<file path="config.mk">
export PLATFORM = asap7
export DESIGN_NAME = vga_timing_gen_flat
export DESIGN_NICKNAME = d
export VERILOG_FILES = /design/src/rtl/vga_timing_gen_if.sv /design/src/rtl/vga_timing_gen.sv /design/src/flat_wrapper.sv
export SDC_FILE = /design/constraint.sdc
export NUM_CORES = 1
export LEC_CHECK = 0
export ABC_AREA = 1
export BUFFER_PORTS_ARGS = -buffer_cell BUFx2_ASAP7_75t_R
export CAP_MARGIN = 20
export CORE_ASPECT_RATIO = 0.7
export CORE_MARGIN = 1
export CORE_UTILIZATION = 46
export CORNER = BC
export CTS_BUF_LIST = BUFx8_ASAP7_75t_R
export DETAILED_ROUTE_END_ITERATION = 8
export GPL_TIMING_DRIVEN = 0
export PLACE_DENSITY = 0.83
export SYNTH_ARGS = -nofsm -noshare
export SYNTH_HDL_FRONTEND = slang
export SYNTH_SLANG_ARGS = --single-unit
</file>
<file path="constraint.sdc">
# times in ps, capacitances in fF
create_clock -name clk -period 400 [get_ports clk]
set_input_delay 20 -clock clk [delete_from_list [all_inputs] [get_ports clk]]
set_output_delay 20 -clock clk [all_outputs]
set_load 0.5 [all_outputs]
</file>
<file path="src/rtl/vga_timing_gen_if.sv">
// Video-side bundle of vga_timing_gen: pixel strobe, x/y to the colour source,
// colour back, and the registered DAC/sync outputs.
interface vga_timing_gen_if;
    logic       pix_en;
    logic [9:0] x;
    logic [9:0] y;
    logic [7:0] r;
    logic [7:0] g;
    logic [7:0] b;
    logic [7:0] vga_r;
    logic [7:0] vga_g;
    logic [7:0] vga_b;
    logic       vga_hs;
    logic       vga_vs;
    logic       vga_blank_n;
    logic       vga_sync_n;
    logic       frame_start;

    modport master (
        input  pix_en, r, g, b,
        output x, y, vga_r, vga_g, vga_b, vga_hs, vga_vs,
               vga_blank_n, vga_sync_n, frame_start
    );

    modport slave (
        output pix_en, r, g, b,
        input  x, y, vga_r, vga_g, vga_b, vga_hs, vga_vs,
               vga_blank_n, vga_sync_n, frame_start
    );
endinterface

</file>
<file path="src/rtl/vga_timing_gen.sv">
// VGA raster timing generator with one-pixel registered DAC/sync outputs.
// Optional macro VGA_FRAME_CNT_EN adds a 16-bit frame_cnt output.
module vga_timing_gen #(
    parameter int unsigned H_ACTIVE = 640,
    parameter int unsigned H_FP     = 16,
    parameter int unsigned H_SYNC   = 96,
    parameter int unsigned H_BP     = 48,
    parameter int unsigned V_ACTIVE = 480,
    parameter int unsigned V_FP     = 10,
    parameter int unsigned V_SYNC   = 2,
    parameter int unsigned V_BP     = 33
) (
    input  logic               clk,
    input  logic               rst,
`ifdef VGA_FRAME_CNT_EN
    output logic [15:0]        frame_cnt,
`endif
    vga_timing_gen_if.master   vga
);

    localparam int unsigned CNT_W   = 10;
    localparam int unsigned COL_W   = 8;
    localparam int unsigned H_TOTAL = H_ACTIVE + H_FP + H_SYNC + H_BP;
    localparam int unsigned V_TOTAL = V_ACTIVE + V_FP + V_SYNC + V_BP;

    typedef logic [CNT_W-1:0] cnt_t;

    localparam cnt_t H_VIS  = CNT_W'(H_ACTIVE);
    localparam cnt_t H_SS   = CNT_W'(H_ACTIVE + H_FP);
    localparam cnt_t H_SE   = CNT_W'(H_ACTIVE + H_FP + H_SYNC);
    localparam cnt_t H_LAST = CNT_W'(H_TOTAL - 1);
    localparam cnt_t V_VIS  = CNT_W'(V_ACTIVE);
    localparam cnt_t V_SS   = CNT_W'(V_ACTIVE + V_FP);
    localparam cnt_t V_SE   = CNT_W'(V_ACTIVE + V_FP + V_SYNC);
    localparam cnt_t V_LAST = CNT_W'(V_TOTAL - 1);

    cnt_t             hc_q, hc_d;
    cnt_t             vc_q, vc_d;
    logic [COL_W-1:0] r_q, g_q, b_q;
    logic [COL_W-1:0] r_d, g_d, b_d;
    logic             hs_q, vs_q, blank_n_q, fs_q;

    logic             visible_c;
    logic             hs_raw_c;
    logic             vs_raw_c;
    logic             line_end_c;
    logic             first_px_c;

    // Raster decode and counter next-state for the pixel currently on x/y.
    always_comb begin
        visible_c  = (hc_q < H_VIS) && (vc_q < V_VIS);
        hs_raw_c   = !((hc_q >= H_SS) && (hc_q < H_SE));
        vs_raw_c   = !((vc_q >= V_SS) && (vc_q < V_SE));
        line_end_c = (hc_q == H_LAST);
        first_px_c = vga.pix_en && (hc_q == '0) && (vc_q == '0);

        hc_d = hc_q;
        vc_d = vc_q;
        if (vga.pix_en) begin
            hc_d = line_end_c ? '0 : hc_q + cnt_t'(1);
            if (line_end_c) begin
                vc_d = (vc_q == V_LAST) ? '0 : vc_q + cnt_t'(1);
            end
        end

        r_d = visible_c ? vga.r : '0;
        g_d = visible_c ? vga.g : '0;
        b_d = visible_c ? vga.b : '0;
    end

    // frame_start is cleared on idle strobe cycles so it stays a single-clk pulse.
    always_ff @(posedge clk) begin
        if (rst) begin
            hc_q      <= '0;
            vc_q      <= '0;
            r_q       <= '0;
            g_q       <= '0;
            b_q       <= '0;
            hs_q      <= 1'b1;
            vs_q      <= 1'b1;
            blank_n_q <= 1'b0;
            fs_q      <= 1'b0;
        end else begin
            hc_q <= hc_d;
            vc_q <= vc_d;
            fs_q <= first_px_c;
            if (vga.pix_en) begin
                r_q       <= r_d;
                g_q       <= g_d;
                b_q       <= b_d;
                hs_q      <= hs_raw_c;
                vs_q      <= vs_raw_c;
                blank_n_q <= visible_c;
            end
        end
    end

`ifdef VGA_FRAME_CNT_EN
    logic [15:0] frame_cnt_q;

    always_ff @(posedge clk) begin
        if (rst) begin
            frame_cnt_q <= '0;
        end else if (first_px_c) begin
            frame_cnt_q <= frame_cnt_q + 16'd1;
        end
    end

    assign frame_cnt = frame_cnt_q;
`endif

    assign vga.x           = hc_q;
    assign vga.y           = vc_q;
    assign vga.vga_r       = r_q;
    assign vga.vga_g       = g_q;
    assign vga.vga_b       = b_q;
    assign vga.vga_hs      = hs_q;
    assign vga.vga_vs      = vs_q;
    assign vga.vga_blank_n = blank_n_q;
    assign vga.vga_sync_n  = 1'b0;
    assign vga.frame_start = fs_q;

endmodule
</file>
<file path="src/flat_wrapper.sv">
// flat-port wrapper written by rule: the top's interface ports become plain ports
module vga_timing_gen_flat 
#(
    parameter int unsigned H_ACTIVE = 640,
    parameter int unsigned H_FP     = 16,
    parameter int unsigned H_SYNC   = 96,
    parameter int unsigned H_BP     = 48,
    parameter int unsigned V_ACTIVE = 480,
    parameter int unsigned V_FP     = 10,
    parameter int unsigned V_SYNC   = 2,
    parameter int unsigned V_BP     = 33
)
  (clk, rst, vga_pix_en, vga_r, vga_g, vga_b, vga_x, vga_y, vga_vga_r, vga_vga_g, vga_vga_b, vga_vga_hs, vga_vga_vs, vga_vga_blank_n, vga_vga_sync_n, vga_frame_start);
  vga_timing_gen_if vga_i ();
  input  logic clk;
  input  logic rst;
  input wire logic [$bits(vga_i.pix_en)-1:0] vga_pix_en;
  input wire logic [$bits(vga_i.r)-1:0] vga_r;
  input wire logic [$bits(vga_i.g)-1:0] vga_g;
  input wire logic [$bits(vga_i.b)-1:0] vga_b;
  output wire logic [$bits(vga_i.x)-1:0] vga_x;
  output wire logic [$bits(vga_i.y)-1:0] vga_y;
  output wire logic [$bits(vga_i.vga_r)-1:0] vga_vga_r;
  output wire logic [$bits(vga_i.vga_g)-1:0] vga_vga_g;
  output wire logic [$bits(vga_i.vga_b)-1:0] vga_vga_b;
  output wire logic [$bits(vga_i.vga_hs)-1:0] vga_vga_hs;
  output wire logic [$bits(vga_i.vga_vs)-1:0] vga_vga_vs;
  output wire logic [$bits(vga_i.vga_blank_n)-1:0] vga_vga_blank_n;
  output wire logic [$bits(vga_i.vga_sync_n)-1:0] vga_vga_sync_n;
  output wire logic [$bits(vga_i.frame_start)-1:0] vga_frame_start;
  assign vga_i.pix_en = vga_pix_en;
  assign vga_i.r = vga_r;
  assign vga_i.g = vga_g;
  assign vga_i.b = vga_b;
  assign vga_x = vga_i.x;
  assign vga_y = vga_i.y;
  assign vga_vga_r = vga_i.vga_r;
  assign vga_vga_g = vga_i.vga_g;
  assign vga_vga_b = vga_i.vga_b;
  assign vga_vga_hs = vga_i.vga_hs;
  assign vga_vga_vs = vga_i.vga_vs;
  assign vga_vga_blank_n = vga_i.vga_blank_n;
  assign vga_vga_sync_n = vga_i.vga_sync_n;
  assign vga_frame_start = vga_i.frame_start;
  vga_timing_gen #(.H_ACTIVE(H_ACTIVE), .H_FP(H_FP), .H_SYNC(H_SYNC), .H_BP(H_BP), .V_ACTIVE(V_ACTIVE), .V_FP(V_FP), .V_SYNC(V_SYNC), .V_BP(V_BP)) u_core (.clk(clk), .rst(rst), .vga(vga_i));
endmodule
</file>
==> flow_summary_export.csv, run 1 <==
group,metric,value,unit
hold_path,hp-class,"in2reg",
cells_and_area,syn2layout_area_growth,25.86,%
route,vias_per_cell,5.994,
clocking,numCtsBuffers,5,
run,cap_viol_max_count,0,
worst_setup_path,worst-path-max-fanout,9,
yosys,yosys.area.top_type_share,0.3728,
cells_and_area,multiInputGateArea,19.42,µm²
timing,slew_violations,0,
route,wl_m4,53,µm
yosys,synth_nets,330,
power_and_ir_drop,p_leak,28.97,nW
outcome,status,"complete, no violations",
clocking,cts_tree,"done",
cells_and_area,final_cells,462,
global_routing,grt_usage,0.07408,
route,postRouteAntennaNets,0,
cells_and_area,regArea,14.00,µm²
cells_and_area,fin_util,0.6032,
clocking,cts_resized,0,
yosys,yosys_warnings,1,
route,routed-wl-m3,315,µm
yosys,syn_area,37.54,µm²
timing,setup_slack,202.3,ps
power_and_ir_drop,ir_drop,3.090,mV
yosys,synth.avg_cell_area,0.1239,µm²
floorplan,pin_count,76,
clocking,cts_root_buf,"BUFx8",
timing,fin_crit_sh,0.4943,
place,io_buffers,72,
yosys,synthMostInstantiatedCell,"NAND2x1",
place,dp_cells,429,
route,wl_m2,290,µm
floorplan,fp.dieW,12.80,µm
route,dr.pass1.iters,2,
yosys,async_reset_ff_frac,0,
global_routing,grt_pass1_vias,2761,
yosys,syn_inst,303,
cells_and_area,final_layout_size_suffix_gt1_frac,0.3750,
yosys,ys_ff_latch,48,
timing,setup_viol,0,
timing,hold_viol,0,
timing,whs,8.802,ps
yosys,yosysUniqueCellTypes,29,
cells_and_area,nets,434,
timing,worst_pin_slew,58.35,ps
floorplan,start_util,0.4793,
place,place_ws,202.3,ps
worst_setup_path,cp-end-kind,"flip-flop",
floorplan,die_h,9.558,µm
clocking,clock_path_buffers,2,
yosys,synth.area.top_cells,"DFFHQNx1, NAND2x1, AOI21x1",
cells_and_area,n_antenna_cell,0,
timing,period_minus_slack,197.7,ps
clocking,post-cts-setup-buffers,0,
route,first_iter_violations,39,
cells_and_area,fill_cells,404,
worst_setup_path,critical_path_required,429,ps
floorplan,coreArea,78.34,µm²
clocking,clkSlewWorstSetupHoldPaths,15,ps
global_routing,grt_first_pass_wirelength,1.183,mm
power_and_ir_drop,powerDensity,7795,mW/mm²
worst_setup_path,timing.critical_path.mode_cell,"NOR2x2",
yosys,yosysTopAreaCell,"DFFHQNx1",
route,post_drt_wl_per_cell,1.519,µm
yosys,ys_seq_area_frac,0.3728,
timing,skew,2.584,ps
timing,fmax,5058,MHz
floorplan,row_count,27,
timing,slew_headroom,0.8177,
place,gp_congestion,0.5234,
worst_setup_path,max_stage_delay,52,ps
worst_setup_path,crit_arrival,227,ps
clocking,cts_max_level,2,
worst_setup_path,crit_path_top_delay_cell,"DFFHQNx1",
timing,finalSetupTns,0,ps
clocking,insertion_delay,37,ps
route,vias,2769,
worst_setup_path,worst-setup-path-type,"reg2reg",
worst_setup_path,startpoint_type,"flip-flop",
worst_setup_path,crit_path_cell_trace,"NOR2x2, NAND3x2, NOR2x2, NAND2x2, INVx6, OA21x2, NOR2x2",
route,drcViolationCount,0,
place,hpwlAfterDp,566.5,µm
clocking,cts.sinks,48,
global_routing,gr-total-overflow,0,
yosys,synth_top_flop_cell,"DFFHQNx1",
route,drt_wl_total,702,µm
floorplan,dieArea,122.3,µm²
yosys,synth.cells.most_frequent,"NAND2x1, DFFHQNx1, INVx1",
timing,rsz0062_at_grt,"no",
global_routing,grt_max_degree,15,
## sequential cells by signal (all words and copies together) (netlist names)
register                count
u_core.vga.vga_r            8
u_core.vga.vga_hs           1
u_core.vga.y               10
u_core.vga.frame_start      1
u_core.vga.x               10
u_core.vga.vga_g            8
u_core.vga.vga_vs           1
u_core.vga.vga_b            8
u_core.vga.vga_blank_n      1
## layout by cell type, fill, tap and decap left out, types with 2 or more instances in the layout
master    instances
BUFx2           106
NAND2x1          72
DFFHQNx1         48
INVx1            47
AOI21x1          36
NOR2x1           13
INVx2             9
AND3x1            9
OAI21x1           9
AO21x1            8
AND2x2            7
NOR2x2            6
AND4x1            5
OA21x2            5
BUFx8             5
NAND2x2           3
NAND3x1           3
NOR3x1            2
NOR3x2            2
BUFx12f           2
## where the power goes
| group | switching, mW | total (mW) | internal (mW) |
|---|---|---|---|
| clock network | 0.0624 | 0.122 | 0.0601 |
| registers | 0.00297 | 0.191 | 0.188 |
| logic | 0.0284 | 0.0550 | 0.0266 |
| total | 0.0937 | 0.368 | 0.275 |
## cell families after synthesis
family | share of synthesized area
compound gates | 0.1798
buf+inv | 0.1087
flops | 0.3728
other cells | 0.001165
simple gates | 0.3375
## stage by stage
step                area, µm²  power (mW)
floorplan               37.54      0.2300
global placement        44.37      0.2461
detailed placement      44.37      0.2466
CTS                     47.25      0.3705
global route            47.25      0.3772
finish                  47.25      0.3683
## routing by layer
layer / vias to the layer above / GRT usage / part of all wire
M7: - / 0 / 0
M6: 0 / 0 / 0
M1: 1134 / - / -
M5: 0 / 0.03194 / 0.060
M3: 133 / 0.1375 / 0.45
M4: 50 / 0.02316 / 0.075
M2: 1452 / 0.1700 / 0.41
## final timing paths
kind	startpoint	to	cells after the start	slack (ps)
max	u_core.vga.x[1]	u_core.vga.y[1]	7	202
min	vga_g[0]	u_core.vga.vga_g[0]	4	9
max reg2reg	u_core.vga.x[1]	u_core.vga.y[1]	7	202
min reg2reg	u_core.vga.y[4]	u_core.vga.y[4]	1	40
## layout make-up
class,instances,share of cell area
well taps,54,0.03332
inverters,56,0.05832
flip-flops and latches,48,0.2962
tie cells,1,0.0009256
clock inverters,3,0.004011
plain buffers,12,0.02808
multi-input cells,186,0.4110
repair buffers,97,0.1496
clock buffers,5,0.01851
## critical path, delay by kind of cell (launching register included)
kind                   cells  cell delay [ps]
and+or+nand+nor            5               99
AOI/OAI and AO/OA          1               18
DFF                        1               52
buffers and inverters      1               12
## what timing repair did
action | 4_1_cts | 5_1_grt
endpoints found under the hold margin | 26 | 0
endpoints found under the setup margin | 0 | 0
hold buffers | 25 | 0
(Power assumes the default switching activity.)
==> run 2: changes to the inputs <==
PLACE_DENSITY = 0.85   (was 0.83)
clock period = 160 ps   (was 400 ps; I/O delays follow)
==> flow_summary_export.csv, run 2 (synthesis gave the netlist of run 1 again) <==
group,metric,value,unit
timing,skew,2.484,ps
cells_and_area,syn2layout_area_growth,41.90,%
cells_and_area,n_antenna_cell,0,
place,place_ws,-36.88,ps
route,vias,3018,
clocking,clock_path_buffers,2,
place,placed_cell_area,45.48,µm²
cells_and_area,layout_common_cells,"BUFx2, NAND2x1, INVx1",
worst_setup_path,crit_arrival,194,ps
place,io_buffers,72,
route,first_iter_violations,69,
cells_and_area,final_common_cell,"BUFx2",
outcome,status,"finished with violations",
route,vias_per_cell,5.918,
timing,fin_crit_sh,1.042,
clocking,insertion_delay,38,ps
floorplan,dieArea,122.3,µm²
route,post_drt_wl_per_cell,1.616,µm
worst_setup_path,timing.critical_path.mode_cell,"NOR2x2",
worst_setup_path,cp_top_family,"simple AND/OR/NAND/NOR gates",
route,postRouteAntennaNets,0,
cells_and_area,final_layout_size_suffix_gt1_frac,0.5175,
timing,slew_headroom,0.8101,
timing,setup_slack,-6.688,ps
clocking,cts_tree,"done",
worst_setup_path,crit_path_top_delay_cell,"DFFHQNx2",
worst_setup_path,worst-path-max-fanout,6,
floorplan,die_h,9.558,µm
power_and_ir_drop,powerDensity,17900,mW/mm²
worst_setup_path,startpoint_type,"flip-flop",
worst_setup_path,cp-end-kind,"flip-flop",
worst_setup_path,worst-setup-path-type,"reg2reg",
worst_setup_path,crit_path_cell_trace,"NOR2x2, NAND3x2, NOR2x2, NAND2x2, BUFx6f, OAI21x1, AOI21x1",
clocking,cts_max_level,2,
power_and_ir_drop,ir_drop,10.74,mV
timing,hold_viol,0,
floorplan,row_count,27,
floorplan,coreArea,78.34,µm²
global_routing,grt_usage,0.08350,
cells_and_area,fin_area,53.28,µm²
cells_and_area,regArea,14.07,µm²
cells_and_area,multiInputGateArea,21.16,µm²
route,dr.pass1.iters,4,
outcome,violations,"setup timing",
run,cap_viol_max_count,0,
place,dp_cells,429,
floorplan,fp.dieW,12.80,µm
global_routing,grt_first_pass_wirelength,1.320,mm
cells_and_area,fill_cells,380,
place,gp_congestion,0.5797,
power_and_ir_drop,p_leak,35.82,nW
cells_and_area,nets,483,
timing,slew_violations,0,
worst_setup_path,critical_path_required,188,ps
global_routing,gr-total-overflow,0,
global_routing,grt_pass1_vias,3001,
place,hpwlAfterDp,575.1,µm
clocking,cts_root_buf,"BUFx8",
worst_setup_path,critPathBufInv,1,
global_routing,grt_max_degree,15,
timing,rsz0062_at_grt,"yes",
clocking,clkSlewWorstSetupHoldPaths,15,ps
timing,setup_viol,37,
route,drcViolationCount,0,
cells_and_area,final_cells,510,
timing,worst_pin_slew,60.76,ps
timing,period_minus_slack,166.7,ps
clocking,numCtsBuffers,5,
timing,fmax,5999,MHz
floorplan,start_util,0.4793,
clocking,cts.sinks,48,
worst_setup_path,max_stage_delay,46,ps
hold_path,hp-class,"in2reg",
floorplan,pin_count,76,
route,drt_wl_total,824,µm
==> run 2: through the flow <==
| step | utilization | power (mW) | hold slack [ps] | TNS [ps] |
|---|---|---|---|---|
| floorplan | - | 0.5818 | 9.162 | -244.8 |
| global placement | 0.5805 | 0.6260 | 22.91 | -600.2 |
| detailed placement | 0.5805 | 0.6280 | 23.31 | -621.3 |
| CTS | 0.6592 | 0.9518 | 0.3103 | -73.99 |
| global route | 0.6801 | 0.9761 | 6.339 | -352.2 |
| finish | 0.6801 | 0.9535 | 6.253 | -152.9 |
==> run 2: final timing paths <==
| kind | from | end | slack (ps) | cells past startpoint |
|---|---|---|---|---|
| worst max-delay path | u_core.vga.x[1] | u_core.vga.y[2] | -7 | 7 |
| worst min-delay path | vga_g[6] | u_core.vga.vga_g[6] | 6 | 5 |
| worst max register to register | u_core.vga.x[1] | u_core.vga.y[2] | -7 | 7 |
| worst min register to register | u_core.vga.y[4] | u_core.vga.y[4] | 39 | 1 |
==> run 2: worst register-to-register path: cells and delay by family, from the launching register on <==
kind / cells / stage delay (ps)
compound gates: 2 / 20
simple gates: 4 / 72
buf+inv: 1 / 19
flops: 1 / 46
==> run 2: power breakdown <==
| part | internal (mW) | switching [mW] |
|---|---|---|
| Clock | 0.149 | 0.154 |
| Combinational | 0.0858 | 0.0879 |
| Sequential | 0.470 | 0.00650 |
| Total | 0.705 | 0.249 |
==> run 2: layout make-up <==
type                            instances  area share
Inverter                               56     0.05172
Multi-Input combinational cell        186      0.3971
Sequential cell                        48      0.2641
Timing Repair Buffer                  146      0.2126
Buffer                                 12     0.02490
Tie cell                                1   0.0008210
Clock buffer                            5     0.01642
Clock inverter                          2    0.002737
Tap cell                               54     0.02956
==> run 2: metal layers <==
| metal | track usage | wire length [µm] | share of wire | vias to the layer above |
|---|---|---|---|---|
| M6 | 0 | 0 | 0 | 0 |
| M1 | - | - | - | 1229 |
| M5 | 0.02913 | 41 | 0.050 | 0 |
| M4 | 0.02741 | 68 | 0.083 | 53 |
| M3 | 0.1685 | 397 | 0.48 | 173 |
| M2 | 0.1807 | 317 | 0.38 | 1563 |
| M7 | 0 | 0 | 0 | - |
==> run 2: what timing repair did <==
item / in CTS / in global routing
cloned: 1 / 1
setup buffers: 13 / 8
hold buffers: 50 / 1
gates resized for setup: 7 / 15
endpoints found under the setup margin: 33 / 38
pin swaps: 11 / 17
hold endpoints to repair: 32 / 1
==> run 3: changes to the inputs <==
CAP_MARGIN = default   (was 20)
CORE_UTILIZATION = 40   (was 46)
PLACE_DENSITY = 0.78   (was 0.85)
==> flow_summary_export.csv, run 3 (synthesis gave the netlist of run 1 again) <==
group,metric,value,unit
worst_setup_path,worst-path-max-fanout,10,
clocking,cts_max_level,2,
worst_setup_path,worst-setup-path-type,"reg2reg",
route,vias_per_cell,5.920,
power_and_ir_drop,sw_frac_of_total,0.2641,
place,gp_congestion,0.5919,
outcome,status,"finished with violations",
timing,hold_viol,0,
floorplan,die_h,10.11,µm
outcome,violations,"setup timing",
route,post_drt_wl_per_cell,1.644,µm
global_routing,grt_usage,0.07809,
power_and_ir_drop,comb_power_share,0.175,
timing,slew_headroom,0.8090,
power_and_ir_drop,p_leak,34.68,nW
global_routing,grt_first_pass_wirelength,1.351,mm
clocking,numCtsBuffers,5,
cells_and_area,final_cells,511,
route,wl_m2,323,µm
route,vias,3025,
timing,period_minus_slack,164.4,ps
floorplan,start_util,0.4169,
power_and_ir_drop,powerDensity,18200,mW/mm²
timing,rsz0062_at_grt,"yes",
route,drcViolationCount,0,
cells_and_area,final_layout_size_suffix_gt1_frac,0.5121,
run,cap_viol_max_count,0,
floorplan,dieArea,137.2,µm²
route,routed.top_layer,"M5",
timing,fin_crit_sh,1.028,
worst_setup_path,regToRegSetupSlack,-4,ps
clocking,clkSlewWorstSetupHoldPaths,14,ps
cells_and_area,nets,479,
timing,slew_violations,0,
route,first_iter_violations,53,
global_routing,grt_max_degree,16,
power_and_ir_drop,power.net_switching,0.2525,mW
timing,fmax,6081,MHz
power_and_ir_drop,p_seq_frac,0.499,
worst_setup_path,timing.critical_path.mode_cell,"NAND2x2",
clocking,cts_tree,"done",
timing,setup_viol,26,
timing,skew,2.144,ps
place,io_buffers,72,
power_and_ir_drop,p_int,0.7037,mW
clocking,cts_root_buf,"BUFx8",
hold_path,hp-class,"in2reg",
cells_and_area,layout_common_cells,"BUFx2, NAND2x1, INVx1",
global_routing,gr-total-overflow,0,
worst_setup_path,crit_path_cell_trace,"INVx2, NAND2x2, NOR3x2, NAND2x1, AND2x4, BUFx12f, NAND2x2, AOI21x1",
clocking,clock_path_buffers,2,
clocking,cts.sinks,48,
worst_setup_path,startpoint_type,"flip-flop",
route,wl_m4,77,µm
power_and_ir_drop,ir_drop,5.450,mV
route,routed-wl-m3,396,µm
floorplan,fp.dieW,13.58,µm
place,dp_cells,433,
route,drt_wl_total,840,µm
cells_and_area,fin_area,52.55,µm²
cells_and_area,syn2layout_area_growth,39.96,%
place,hpwlAfterDp,595.4,µm
worst_setup_path,cp-end-kind,"flip-flop",
worst_setup_path,critical_path_required,186,ps
place,placed_cell_area,45.59,µm²
worst_setup_path,crit_arrival,190,ps
cells_and_area,final_common_cell,"BUFx2",
timing,setup_slack,-4.447,ps
cells_and_area,n_antenna_cell,0,
route,postRouteAntennaNets,0,
timing,worst_pin_slew,61.12,ps
floorplan,pin_count,76,
worst_setup_path,crit_path_top_delay_cell,"DFFHQNx1",
worst_setup_path,max_stage_delay,43,ps
global_routing,grt_pass1_vias,2974,
power_and_ir_drop,clkPwrFrac,0.327,
clocking,insertion_delay,38,ps
floorplan,coreArea,90.06,µm²
route,dr.pass1.iters,4,
floorplan,row_count,29,
-- run 3: metal layers --
| metal | vias to the layer above | track usage |
|---|---|---|
| M3 | 173 | 0.1521 |
| M1 | 1224 | - |
| M5 | 0 | 0.02932 |
| M4 | 57 | 0.02978 |
| M2 | 1571 | 0.1706 |
| M7 | - | 0 |
| M6 | 0 | 0 |
-- run 3: power by group through the flow --
stage	Sequential (mW)	Clock, mW	Combinational [mW]
4_1_cts	0.477	0.317	0.167
3_5_place_dp	0.492	0	0.136
2_1_floorplan	0.491	0	0.0909
5_1_grt	0.477	0.329	0.175
6_report	0.477	0.312	0.167
3_3_place_gp	0.492	0	0.135
-- run 3: critical path: cells and delay by family, from the launching register on --
kind                   cells  cell delay [ps]
AOI/OAI and AO/OA          1                8
buffers and inverters      2               28
and+or+nand+nor            5               68
DFF                        1               43
-- run 3: what timing repair did --
item / 4_1_cts / 5_1_grt
setup buffers: 11 / 8
gates resized for setup: 5 / 11
pin swaps: 9 / 8
endpoints found under the hold margin: 32 / 0
hold buffers: 50 / 0
gates cloned: 1 / 0
setup endpoints to repair: 35 / 40
-- run 3: stage by stage --
stage                 util  power, mW  hold slack [ps]  TNS [ps]  setup WS [ps]
CTS                 0.5726     0.9608            1.198    -161.5         -7.645
floorplan                -     0.5818            9.162    -244.8         -21.33
detailed placement  0.5062     0.6282            23.30    -658.2         -38.33
global placement    0.5062     0.6270            23.04    -585.2         -35.08
global route        0.5835     0.9810            1.530    -257.8         -11.00
finish              0.5835     0.9562            1.891    -65.43         -4.447
-- run 3: path summary, 6_finish.rpt --
path              startpoint  cells after the start                   to
max          u_core.vga.y[6]                      8  u_core.vga.vga_b[0]
min reg2reg  u_core.vga.y[4]                      1      u_core.vga.y[4]
min               vga_pix_en                      3    u_core.vga.vga_hs
max reg2reg  u_core.vga.y[6]                      8  u_core.vga.vga_b[0]
-- run 3: cell type report --
type                       instances  area [µm²]
sequential                        48       14.13
clock buffer                       5      0.8748
clock inverter                     3      0.2187
tie                                1     0.04374
tap                               58       1.691
multi-input combinational        187       20.88
buffer                            12       1.327
fill                             428       37.51
inverter                          56       2.770
timing repair buffer             141       10.61
